## config.mk

```make
export PLATFORM = asap7
export DESIGN_NAME = button_debounce
export DESIGN_NICKNAME = d
export VERILOG_FILES = /design/src/rtl/button_pkg.sv /design/src/rtl/sync_2ff.sv /design/src/rtl/button_debounce.sv
export SDC_FILE = /design/constraint.sdc
export NUM_CORES = 1
export LEC_CHECK = 0
export BUFFER_PORTS_ARGS = -buffer_cell BUFx2_ASAP7_75t_R
export CORE_UTILIZATION = 54
export CORNER = BC
export DETAILED_ROUTE_END_ITERATION = 10
export PLACE_DENSITY = 0.8
export SLEW_MARGIN = 40
export SYNTH_ARGS = -nofsm -noshare
export SYNTH_HDL_FRONTEND = slang
export SYNTH_SLANG_ARGS = --single-unit
```

## constraint.sdc

```tcl
# times in ps, capacitances in fF
create_clock -name clk -period 200 [get_ports clk]
set_input_delay 20 -clock clk [delete_from_list [all_inputs] [get_ports clk]]
set_output_delay 20 -clock clk [all_outputs]
set_load 3 [all_outputs]
```

## src/rtl/button_pkg.sv

```systemverilog
// Shared types and constants for the push-button front end (button_debounce, button_sync).
package button_pkg;

  // Encoding is chosen so that bit 1 is the debounced level and bit 0 is the
  // "qualifying" flag; the debouncer outputs are the state bits themselves.
  typedef enum logic [1:0] {
    ST_LOW      = 2'd0,
    ST_RISE_CHK = 2'd1,
    ST_HIGH     = 2'd2,
    ST_FALL_CHK = 2'd3
  } btn_state_e;

  // 10 ms at 100 MHz.
  localparam int unsigned DB_CYCLES_DEFAULT = 1000000;

endpackage : button_pkg

```

## src/rtl/sync_2ff.sv

```systemverilog
// Generic 1-bit two-flop synchronizer, asynchronous active-high reset to 0.
module sync_2ff (
  input  logic clk,
  input  logic rst,
  input  logic d_i,
  output logic q_o
);

  logic meta_q;
  logic sync_q;

  // Two back-to-back flops give the first stage a full cycle to resolve.
  always_ff @(posedge clk or posedge rst) begin
    if (rst) begin
      meta_q <= 1'b0;
      sync_q <= 1'b0;
    end else begin
      meta_q <= d_i;
      sync_q <= meta_q;
    end
  end

  assign q_o = sync_q;

endmodule : sync_2ff

```

## src/rtl/button_debounce.sv

```systemverilog
// Push-button debouncer: synchronizes the raw pin, then accepts a level change
// only after it has been seen for DB_CYCLES+1 consecutive samples.
// Build option: define BUTTON_DEBOUNCE_SYNC_EN to put a two-flop synchronizer
// on btn_raw (real pins); leave it undefined for a single input register when
// btn_raw is already synchronous to clk.
module button_debounce
  import button_pkg::*;
#(
  parameter int unsigned DB_CYCLES = DB_CYCLES_DEFAULT
) (
  input  logic clk,
  input  logic rst,
  input  logic btn_raw,
  output logic btn_db,
  output logic bouncing
);

  localparam int unsigned CNT_W = (DB_CYCLES > 1) ? $clog2(DB_CYCLES) : 1;
  localparam logic [CNT_W-1:0] CNT_LAST = CNT_W'(DB_CYCLES - 1);

  logic             btn_s;
  btn_state_e       state_q, state_d;
  logic [CNT_W-1:0] cnt_q, cnt_d;

`ifdef BUTTON_DEBOUNCE_SYNC_EN
  sync_2ff u_sync (
    .clk (clk),
    .rst (rst),
    .d_i (btn_raw),
    .q_o (btn_s)
  );
`else
  logic btn_s_q;

  // Single input register; btn_raw is already in the clk domain.
  always_ff @(posedge clk or posedge rst) begin
    if (rst) btn_s_q <= 1'b0;
    else     btn_s_q <= btn_raw;
  end

  assign btn_s = btn_s_q;
`endif

  // State and qualification counter registers.
  always_ff @(posedge clk or posedge rst) begin
    if (rst) begin
      state_q <= ST_LOW;
      cnt_q   <= '0;
    end else begin
      state_q <= state_d;
      cnt_q   <= cnt_d;
    end
  end

  // Next-state and counter logic; a contrary sample aborts qualification.
  always_comb begin
    state_d = state_q;
    cnt_d   = cnt_q;
    case (state_q)
      ST_LOW: begin
        if (btn_s) begin
          state_d = ST_RISE_CHK;
          cnt_d   = '0;
        end
      end
      ST_RISE_CHK: begin
        if (!btn_s) begin
          state_d = ST_LOW;
          cnt_d   = '0;
        end else if (cnt_q == CNT_LAST) begin
          state_d = ST_HIGH;
          cnt_d   = '0;
        end else begin
          cnt_d   = cnt_q + CNT_W'(1);
        end
      end
      ST_HIGH: begin
        if (!btn_s) begin
          state_d = ST_FALL_CHK;
          cnt_d   = '0;
        end
      end
      ST_FALL_CHK: begin
        if (btn_s) begin
          state_d = ST_HIGH;
          cnt_d   = '0;
        end else if (cnt_q == CNT_LAST) begin
          state_d = ST_LOW;
          cnt_d   = '0;
        end else begin
          cnt_d   = cnt_q + CNT_W'(1);
        end
      end
      default: begin
        state_d = ST_LOW;
        cnt_d   = '0;
      end
    endcase
  end

  // Moore outputs taken straight from the registered state bits.
  assign btn_db   = state_q[1];
  assign bouncing = state_q[0];

endmodule : button_debounce

```

## Word-level counts from Yosys, hierarchy flattened

Cells that the tools add are included.

- Add/subtract/negate cells: 1
- Equal/unequal tests: 8
- Muxes and demuxes: 13
- Reductions and logical operators: 3

Operators with widths:

| cell | count |
|---|---|
| $mux 20 | 5 |
| $pmux 20 s4 | 1 |
| $add 20x1->20 const B | 1 |
| $eq 20x20->1 const B | 1 |
| $mux 2 | 6 |
| $pmux 2 s4 | 1 |
| $ne 3x3->1 const B | 2 |
| $eq 2x2->1 const B | 2 |
| $ne 2x2->1 const B | 2 |
| $reduce_and 4->1 | 1 |
| $eq 2x1->1 const B | 1 |
| $logic_not 2->1 | 1 |
| $reduce_and 2->1 | 1 |

- Register bits after elaboration: 23

## Depth between registers and ports, before layout

Gate-level depths: netlist of run 1.

- Depth in word-level cells: 4
- Gate-level depth with buffers: 7
- Depth with buffers taken out: 5

## Worst setup path before layout of run 1

OpenSTA, ideal clock, no wires.

- Kind: reg-to-reg
- Start: reg cnt_q[10]
- End: reg cnt_q[19]
- Arrival: 196.5 ps
- Data required time: 185.5 ps
- Path slack: -11.1 ps
- Cell stages (with the launch flop): 6
- Clock period less this slack: 211.1 ps
- Cells stage by stage: DFFASRHQNx1 OR5x1 OR5x1 OR3x1 XOR2x2 AND2x4

- Word-level cells in the longest chain between the ends: 4

RTL lines:

| what | line | RTL |
|---|---|---|
| from (decl) | button_debounce.sv:23 | `logic [CNT_W-1:0] cnt_q, cnt_d;` |
| from (signal assigned) | button_debounce.sv:51 | `cnt_q <= cnt_d;` |
| $add 20x1->20 / $eq 20x20->1 (equally long branches) | n/a |  |
| $mux 20 * | button_debounce.sv:70, button_debounce.sv:87 |  |
| $mux 20, on equally long branches | button_debounce.sv:84, button_debounce.sv:67 |  |
| $pmux 20 s4 * | button_debounce.sv:59 | `case (state_q)` |

Mark *: on every way between the ends. The rest lies on a longest branch, timed or not.
A chain may end at the register's enable or synchronous reset.

## Worst setup path in the final report of run 1

- Start: reg cnt_q[4]
- End: reg cnt_q[19]

The elaborated chain is that of the path after synthesis.

==> impl_metrics.yaml, run 1 <==
timing:
  finalSetupViolations: 2
  finalCritPeriodShare: 1.014
  fmax_mhz: 4929
  fin_crit_ps: 202.9
  relSlewSlack: 0.5578
  hold_ws_ps: 5.524
  skew_ps: 2.861
  rsz0062_at_grt: "yes"
  finalSetupTns_ps: -3.353
  drv_slew: 0
  timing.final.ws_setup_ps: -2.880
  tightest_slew_ps: 141.5
  timing_hold_violations_final: 0
critical_path:
  slowest_delay_ps: 48
  cp.required_ps: 223
  start_kind: "flop"
  end_kind: "flop"
  path_common_cell: "OR5x1"
  cp_slowest_cell: "DFFASRHQNx1"
  path_cells: "OR5x1 > OR5x1 > OR3x1 > XOR2x2 > AND2x4"
  worstPathArrival_ps: 226
  path_class: "flop to flop"
  worstPathMaxFanout: 3
global_routing:
  grt_pass1_wl_um: 509
  grt_max_degree: 24
  grt_use_total: 0.06784
  overflow: 0
  grt_pass1_vias: 1149
place:
  gp_congestion: 0.4854
  port_buffers: 4
  place_area_um2: 21.68
  dp_hpwl_um: 227
  pre_cts_slack_ps: -3.796
routing:
  routed_wl_um: 300
  routed_via_density: 5.713
  m3_length_um: 165
  drc: 0
  antenna_left: 0
  drt_iter0_drc: 18
  first_pass_iters: 2
  vias: 1194
  dr_wl_m4_um: 16
  wl_m2_um: 109
  routedWlPerCell_um: 1.435
power_and_ir_drop:
  clkPwrFrac: 0.170
  sequentialPowerShare: 0.325
  power_uw: 458.5
  p_switching_uw: 191.1
  power_frac_comb: 0.504
  switching_share: 0.4168
  internal_power_uw: 267.4
  pwr_density_cell_mw_per_mm2: 20030
  p_leak_uw: 0.01286
  max-vdd-ir-drop_mv: 14.51
synth:
  netlist_instances: 110
  yosysUniqueCellTypes: 27
  synth_ff_type: "DFFASRHQNx1"
  yosys-top-cells-count: "DFFASRHQNx1 (23), NAND2x1 (9), AND3x1 (7), OAI21x1 (7)"
  synth_area_um2: 17.98
  synth.most_common_cell: "DFFASRHQNx1"
  synth_top_area_cell: "DFFASRHQNx1"
  ys_seq_area_frac: 0.4850
  synth.avg_cell_area_um2: 0.1634
  synthTopCellsByArea: "DFFASRHQNx1 (48%), AND2x4 (4.9%), OAI21x1 (4.5%)"
  synth-seq-cells: 23
  async_reset_ff_frac: 1.000
  yosys_warnings: 1
  synthDominantCellAreaShare: 0.4850
min_path:
  min_path_type: "input pin to flop"
layout:
  nets: 171
  n_antenna_cell: 0
  final_area_um2: 22.89
  syn2layout_area_growth_pct: 27.33
  layout-drive-gt1-share: 0.4311
floorplan:
  die-height_um: 7.769
  io-pin-count: 5
  die_area_um2: 60.36
  core-area_um2: 32.46
  die_x_um: 7.769
  initial_utilization: 0.5539
  rows: 21
cts:
  clockBufferDepth: 2
  numCtsBuffers: 3
  clkTransAtPathRegs_ps: 28
  cts_max_level: 1
  cts_sinks: 23
  cts_root_buf: "BUFx2"
  insertion_delay_ps: 35
  tritoncts: "done"
status:
  status: "finished with violations"
  violations: "setup timing"
run:
  maxCapViolCount: 0
metrics by stage:
stage	util	cells
4_1_cts	0.6959	206
3_5_place_dp	0.6680	195
6_report	0.7053	209
2_1_floorplan	-	132
3_3_place_gp	0.6680	195
5_1_grt	0.7053	209
power by group through the flow:
stage,Sequential (uW),Clock (uW),Combinational [uW]
floorplan,151,0,205
global placement,154,0,203
detailed placement,155,0,205
CTS,150,79.5,216
global route,151,83.1,239
finish,149,78.2,231
layout by cell type, fill, tap and decap left out, types with 2 or more instances in the layout:
cell type,instances
OAI21x1,7
BUFx6f,2
OR4x1,3
XOR2x2,5
TIEHIx1,23
OA211x2,2
OR3x2,2
BUFx3,26
AND3x2,4
DFFASRHQNx1,23
AO21x2,2
INVx1,6
AND2x4,6
OA21x2,2
BUFx2,10
NOR2x1,3
AND3x1,7
NAND2x1,9
XNOR2x2,2
AO21x1,3
OR5x1,5
OR3x1,5
OR2x2,6
cell type report:
cell class | count | area, um2
clock buffer | 4 | 0.2916
fill | 171 | 9.564
inverter | 6 | 0.2624
multi-input combinational | 77 | 8.384
sequential | 23 | 8.719
tap | 42 | 1.225
tie | 23 | 1.006
timing repair buffer | 34 | 3.003
registers in the layout, summed over array words and instances (netlist names):
name	cells
state_q	2
cnt_q	20
btn_s	1
worst paths after layout:
check                      slack [ps]             startpoint                    end  cells after the start
max                                -3   cnt_q[4]$_DFFE_PP0P_  cnt_q[19]$_DFFE_PP0P_                      5
min                                 6                btn_raw        btn_s$_DFF_PP0_                      3
max reg2reg                        -3   cnt_q[4]$_DFFE_PP0P_  cnt_q[19]$_DFFE_PP0P_                      5
min reg2reg                        51  cnt_q[18]$_DFFE_PP0P_  cnt_q[18]$_DFFE_PP0P_                      2
max in group asynchronous         160                    rst  cnt_q[19]$_DFFE_PP0P_                      2
min in group asynchronous          13                    rst  cnt_q[16]$_DFFE_PP0P_                      2
per-layer routing:
layer	global-route usage	part of all wire	vias to the layer above
M3	0.1498	0.55	52
M2	0.1446	0.36	661
M6	0	0	0
M4	0.01050	0.053	9
M5	0.02471	0.030	0
M7	0	0	-
M1	-	-	472
what timing repair did:
action	in CTS	in global routing
hold endpoints to repair	1	0
endpoints found under the setup margin	5	7
resized for setup	1	2
pin swaps	3	1
setup buffers	5	3
hold buffers	2	0
critical path, delay by kind of cell, from the launching register on:
kind | cells | cell delay, ps
and+or+nand+nor | 4 | 117
DFF | 1 | 48
xor gates and xnor gates | 1 | 26
cells by family (layout without fill, tap and decap cells):
kind of cell           Yosys count  after routing  share of synthesized area
flip-flops                      23             23                     0.4850
AO/OA/AOI/OAI                   18             18                     0.1135
XOR/XNOR                         7              7                    0.06245
other                            1             23                   0.002433
AND/OR/NAND/NOR                 52             52                     0.2895
buffers and inverters            9             44                    0.04704
Note: power is estimated with default switching activity, not from simulation.
==> inputs of run 2 (changes only) <==
--- a/config.mk
+++ b/config.mk
@@ -8,8 +8,10 @@
 export BUFFER_PORTS_ARGS = -buffer_cell BUFx2_ASAP7_75t_R
 export CORE_UTILIZATION = 54
 export CORNER = BC
+export CTS_BUF_LIST = BUFx8_ASAP7_75t_R BUFx16f_ASAP7_75t_R
 export DETAILED_ROUTE_END_ITERATION = 10
 export PLACE_DENSITY = 0.8
+export SKIP_LAST_GASP = 1
 export SLEW_MARGIN = 40
 export SYNTH_ARGS = -nofsm -noshare
 export SYNTH_HDL_FRONTEND = slang
==> impl_metrics.yaml, run 2 (synthesis gave the netlist of run 1 again) <==
cts:
  cts_sinks: 23
  numCtsBuffers: 3
  clkTransAtPathRegs_ps: 13
  cts_root_buf: "BUFx8"
  cts_max_level: 1
  tritoncts: "done"
  insertion_delay_ps: 35
  clockBufferDepth: 2
timing:
  finalCritPeriodShare: 1.012
  fin_crit_ps: 202.5
  skew_ps: 1.657
  timing_hold_violations_final: 0
  fmax_mhz: 4939
  finalSetupViolations: 1
  timing.final.ws_setup_ps: -2.462
  tightest_slew_ps: 142.3
  rsz0062_at_grt: "yes"
  relSlewSlack: 0.5552
  drv_slew: 0
  hold_ws_ps: 9.549
global_routing:
  use_m3: 0.1487
  grt_pass1_wl_um: 509
  grt_use_total: 0.06846
  grt_pass1_vias: 1141
  m4_usage: 0.01261
  grt_max_degree: 24
  gr-usage-m2: 0.1453
  grt-busiest-layer: "M3"
  overflow: 0
routing:
  first_pass_iters: 2
  routed_wl_um: 297
  vias: 1216
  antenna_left: 0
  drc: 0
  drt_iter0_drc: 20
  routedWlPerCell_um: 1.449
  routed_via_density: 5.932
layout:
  final_cells: 205
  final_cell_mix: "DFFASRHQNx1 (23), TIEHIx1 (23), BUFx3 (22)"
  n_fill_cell: 173
  largest_register_ffs: 20
  multiInputGateArea_um2: 8.369
  nets: 167
  regMostFlops: "cnt_q"
  n_antenna_cell: 0
  layout-drive-gt1-share: 0.4049
  syn2layout_area_growth_pct: 26.85
  final_util: 0.7026
  ff_latch_area_um2: 8.719
  final_area_um2: 22.80
power_and_ir_drop:
  power_uw: 488.9
  p_leak_uw: 0.01275
  max-vdd-ir-drop_mv: 15.69
  pwr_density_cell_mw_per_mm2: 21440
place:
  placed_cells: 195
  place_area_um2: 21.68
  dp_hpwl_um: 227
  port_buffers: 4
  gp_congestion: 0.4854
floorplan:
  die_x_um: 7.769
  die_area_um2: 60.36
  initial_utilization: 0.5539
  io-pin-count: 5
  core-area_um2: 32.46
  rows: 21
  die-height_um: 7.769
critical_path:
  end_kind: "flop"
  path_class: "flop to flop"
  start_kind: "flop"
  worstPathMaxFanout: 3
  worstPathArrival_ps: 224
  cp.required_ps: 221
min_path:
  min_path_type: "input pin to flop"
status:
  status: "finished with violations"
  violations: "setup timing"
run:
  maxCapViolCount: 0
==> run 2: cell types whose count changed in the layout (fill, tap and decap cells not counted) <==
cell    change
BUFx2       -4
BUFx3       -4
BUFx8       +3
AO21x1      +1
AO21x2      -1
INVx1       +1
==> run 2: area by class of cell <==
| class | instances | area share |
|---|---|---|
| clock buffers | 3 | 0.02302 |
| clock inverters | 1 | 0.001918 |
| tie cells | 23 | 0.04412 |
| multi-input cells | 77 | 0.3670 |
| inverters | 6 | 0.01151 |
| repair buffers | 30 | 0.1164 |
| flip-flops and latches | 23 | 0.3824 |
| well taps | 42 | 0.05371 |
==> run 2: stage by stage <==
step / setup TNS [ps] / setup slack (ps)
floorplan: -12.39 / -7.291
global placement: -0.5213 / -0.5213
detailed placement: -5.677 / -3.796
CTS: -0.07472 / -0.07472
global route: -6.598 / -3.754
finish: -2.462 / -2.462
==> run 2: layer usage <==
layer | wire [um] | part of all wire
M2 | 104 | 0.35
M3 | 162 | 0.55
M4 | 21 | 0.071
M5 | 9 | 0.030
M6 | 0 | 0
M7 | 0 | 0
==> run 2: worst paths after layout <==
| path | to | slack, ps | from | cells after the start |
|---|---|---|---|---|
| max in group asynchronous | cnt_q[19]$_DFFE_PP0P_ | 157 | rst | 2 |
| setup reg to reg | cnt_q[19]$_DFFE_PP0P_ | -2 | cnt_q[7]$_DFFE_PP0P_ | 5 |
| setup / recovery | cnt_q[19]$_DFFE_PP0P_ | -2 | cnt_q[7]$_DFFE_PP0P_ | 5 |
| hold reg to reg | state_q[1]$_DFFE_PP0P_ | 41 | btn_s$_DFF_PP0_ | 1 |
| hold / removal | btn_s$_DFF_PP0_ | 10 | btn_raw | 3 |
| min in group asynchronous | cnt_q[16]$_DFFE_PP0P_ | 16 | rst | 2 |
==> run 2: report_power, final <==
part | internal (uW) | switching (uW)
sequential | 134 | 17.9
clock | 69.4 | 54.1
combinational | 95.8 | 118
total | 299 | 190
==> run 2: critical path: stages (launching register included) <==
cell,delay [ps]
DFFASRHQNx1,43
OR5x1,40
OR5x1,40
OR3x1,26
XOR2x2,26
AND2x4,13
==> run 2: timing repair <==
| item | 4_1_cts | 5_1_grt |
|---|---|---|
| hold buffers | 2 | 0 |
| endpoints found under the setup margin | 2 | 5 |
| setup buffers | 3 | 1 |
| pin swaps | 2 | 4 |
| hold endpoints to repair | 1 | 0 |
| gates resized for setup | 1 | 1 |
==> inputs of run 3 (changes only) <==
--- a/config.mk
+++ b/config.mk
@@ -6,6 +6,7 @@
 export NUM_CORES = 1
 export LEC_CHECK = 0
 export BUFFER_PORTS_ARGS = -buffer_cell BUFx2_ASAP7_75t_R
+export CORE_ASPECT_RATIO = 2
 export CORE_UTILIZATION = 54
 export CORNER = BC
 export CTS_BUF_LIST = BUFx8_ASAP7_75t_R BUFx16f_ASAP7_75t_R
==> impl_metrics.yaml, run 3 (synthesis gave the netlist of run 1 again) <==
cts:
  insertion_delay_ps: 35
  clockBufferDepth: 2
  cts_sinks: 23
  cts_max_level: 1
  postCtsSetupRepairBufs: 0
  numCtsBuffers: 3
  cts_root_buf: "BUFx8"
  tritoncts: "done"
  clkTransAtPathRegs_ps: 13
floorplan:
  core-area_um2: 31.71
  die-height_um: 10.16
  io-pin-count: 5
  die_area_um2: 61.75
  initial_utilization: 0.5669
  rows: 29
  die_x_um: 6.079
timing:
  finalSetupViolations: 0
  finalCritPeriodShare: 0.9903
  timing_hold_violations_final: 0
  relSlewSlack: 0.5561
  hold_ws_ps: 7.395
  fmax_mhz: 5049
  rsz0062_at_grt: "yes"
  skew_ps: 1.595
  timing.final.ws_setup_ps: 1.942
  fin_crit_ps: 198.1
  drv_slew: 0
  tightest_slew_ps: 142.1
global_routing:
  grt_pass1_wl_um: 519
  grt_use_total: 0.06816
  grt_max_degree: 24
  grt_pass1_vias: 1159
  overflow: 0
critical_path:
  worstPathArrival_ps: 220
  ff2ff_setup_slack_ps: 2
  r2r_end: "cnt_q[19]$_DFFE_PP0P_"
  timing.rr.start: "cnt_q[4]$_DFFE_PP0P_"
  start_kind: "flop"
  path_class: "flop to flop"
  end_kind: "flop"
  cp.required_ps: 222
  worstPathMaxFanout: 3
  reg2reg_depth: 5
routing:
  routedWlPerCell_um: 1.402
  routed_via_density: 5.553
  routed_wl_um: 307
  drc: 0
  vias: 1216
  drt_iter0_drc: 20
  antenna_left: 0
  first_pass_iters: 2
power_and_ir_drop:
  p_leak_uw: 0.01231
  pwr_density_cell_mw_per_mm2: 21310
  max-vdd-ir-drop_mv: 8.237
layout:
  final_cells: 219
  layout-drive-gt1-share: 0.4099
  regMostFlops: "cnt_q"
  n_antenna_cell: 0
  final_cell_mix: "DFFASRHQNx1 (23), TIEHIx1 (23), BUFx3 (21)"
  largest_register_ffs: 20
  nets: 165
  syn2layout_area_growth_pct: 28.31
  final_util: 0.7274
min_path:
  min_delay_path_depth: 3
  min_path_type: "input pin to flop"
  worstHoldStart: "btn_raw"
  hold_end: "btn_s$_DFF_PP0_"
place:
  port_buffers: 4
  dp_hpwl_um: 239.9
  pre_cts_slack_ps: 3.218
  placed_cells: 213
  gp_congestion: 0.5390
run:
  maxCapViolCount: 0
status:
  status: "completed"
[run 3: worst max-delay path by stage]
stage / start / endpoint / cells after the start
after global placement: cnt_q[4]$_DFFE_PP0P_ / cnt_q[7]$_DFFE_PP0P_ / 7
final: cnt_q[4]$_DFFE_PP0P_ / cnt_q[19]$_DFFE_PP0P_ / 5
after CTS: cnt_q[8]$_DFFE_PP0P_ / cnt_q[19]$_DFFE_PP0P_ / 5
after detailed placement: cnt_q[8]$_DFFE_PP0P_ / cnt_q[19]$_DFFE_PP0P_ / 5
after floorplan: cnt_q[12]$_DFFE_PP0P_ / cnt_q[19]$_DFFE_PP0P_ / 5
after global routing: cnt_q[4]$_DFFE_PP0P_ / cnt_q[19]$_DFFE_PP0P_ / 5
[run 3: repair_timing]
| action | in CTS | in global routing |
|---|---|---|
| resized for setup | 0 | 1 |
| endpoints found under the hold margin | 1 | 0 |
| setup endpoints to repair | 0 | 16 |
| hold buffers | 2 | 0 |
[run 3: final cells by class]
class	instances	area (um2)
Sequential cell	23	8.719
Fill cell	163	8.646
Multi-Input combinational cell	77	8.384
Timing Repair Buffer	28	2.420
Tap cell	58	1.691
Tie cell	23	1.006
Clock buffer	3	0.5249
Inverter	6	0.2624
Clock inverter	1	0.05832
[run 3: critical path, cell delays in order, from the launching register on]
cell	delay [ps]
DFFASRHQNx1	44
OR5x1	39
OR5x1	38
OR3x1	26
XOR2x2	26
AND2x4	13
[run 3: per-stage QoR]
stage          TNS [ps]  area (um2)  power, uW
2_1_floorplan    -12.39       18.94      356.2
3_3_place_gp          0       22.32      362.3
3_5_place_dp          0       22.32      365.0
4_1_cts               0       23.05      490.0
5_1_grt          -2.051       23.07      507.4
6_report              0       23.07      491.6
[run 3: report_power, final]
| group | total [uW] | switching (uW) | internal, uW | leakage, uW |
|---|---|---|---|---|
| sequential | 152 | 18.0 | 134 | 0.00237 |
| combinational | 214 | 119 | 94.2 | 0.00945 |
| clock | 126 | 56.0 | 69.8 | 0.000489 |
| total | 492 | 193 | 298 | 0.0123 |
[run 3: layer usage]
layer	part of all wire	vias up	wire, um	global-route usage
M7	0	-	0	0
M6	0	0	0	0
M5	0.026	0	8	0.02533
M4	0.039	10	12	0.007117
M3	0.61	50	187	0.1635
M2	0.32	696	99	0.1293
M1	-	460	-	-
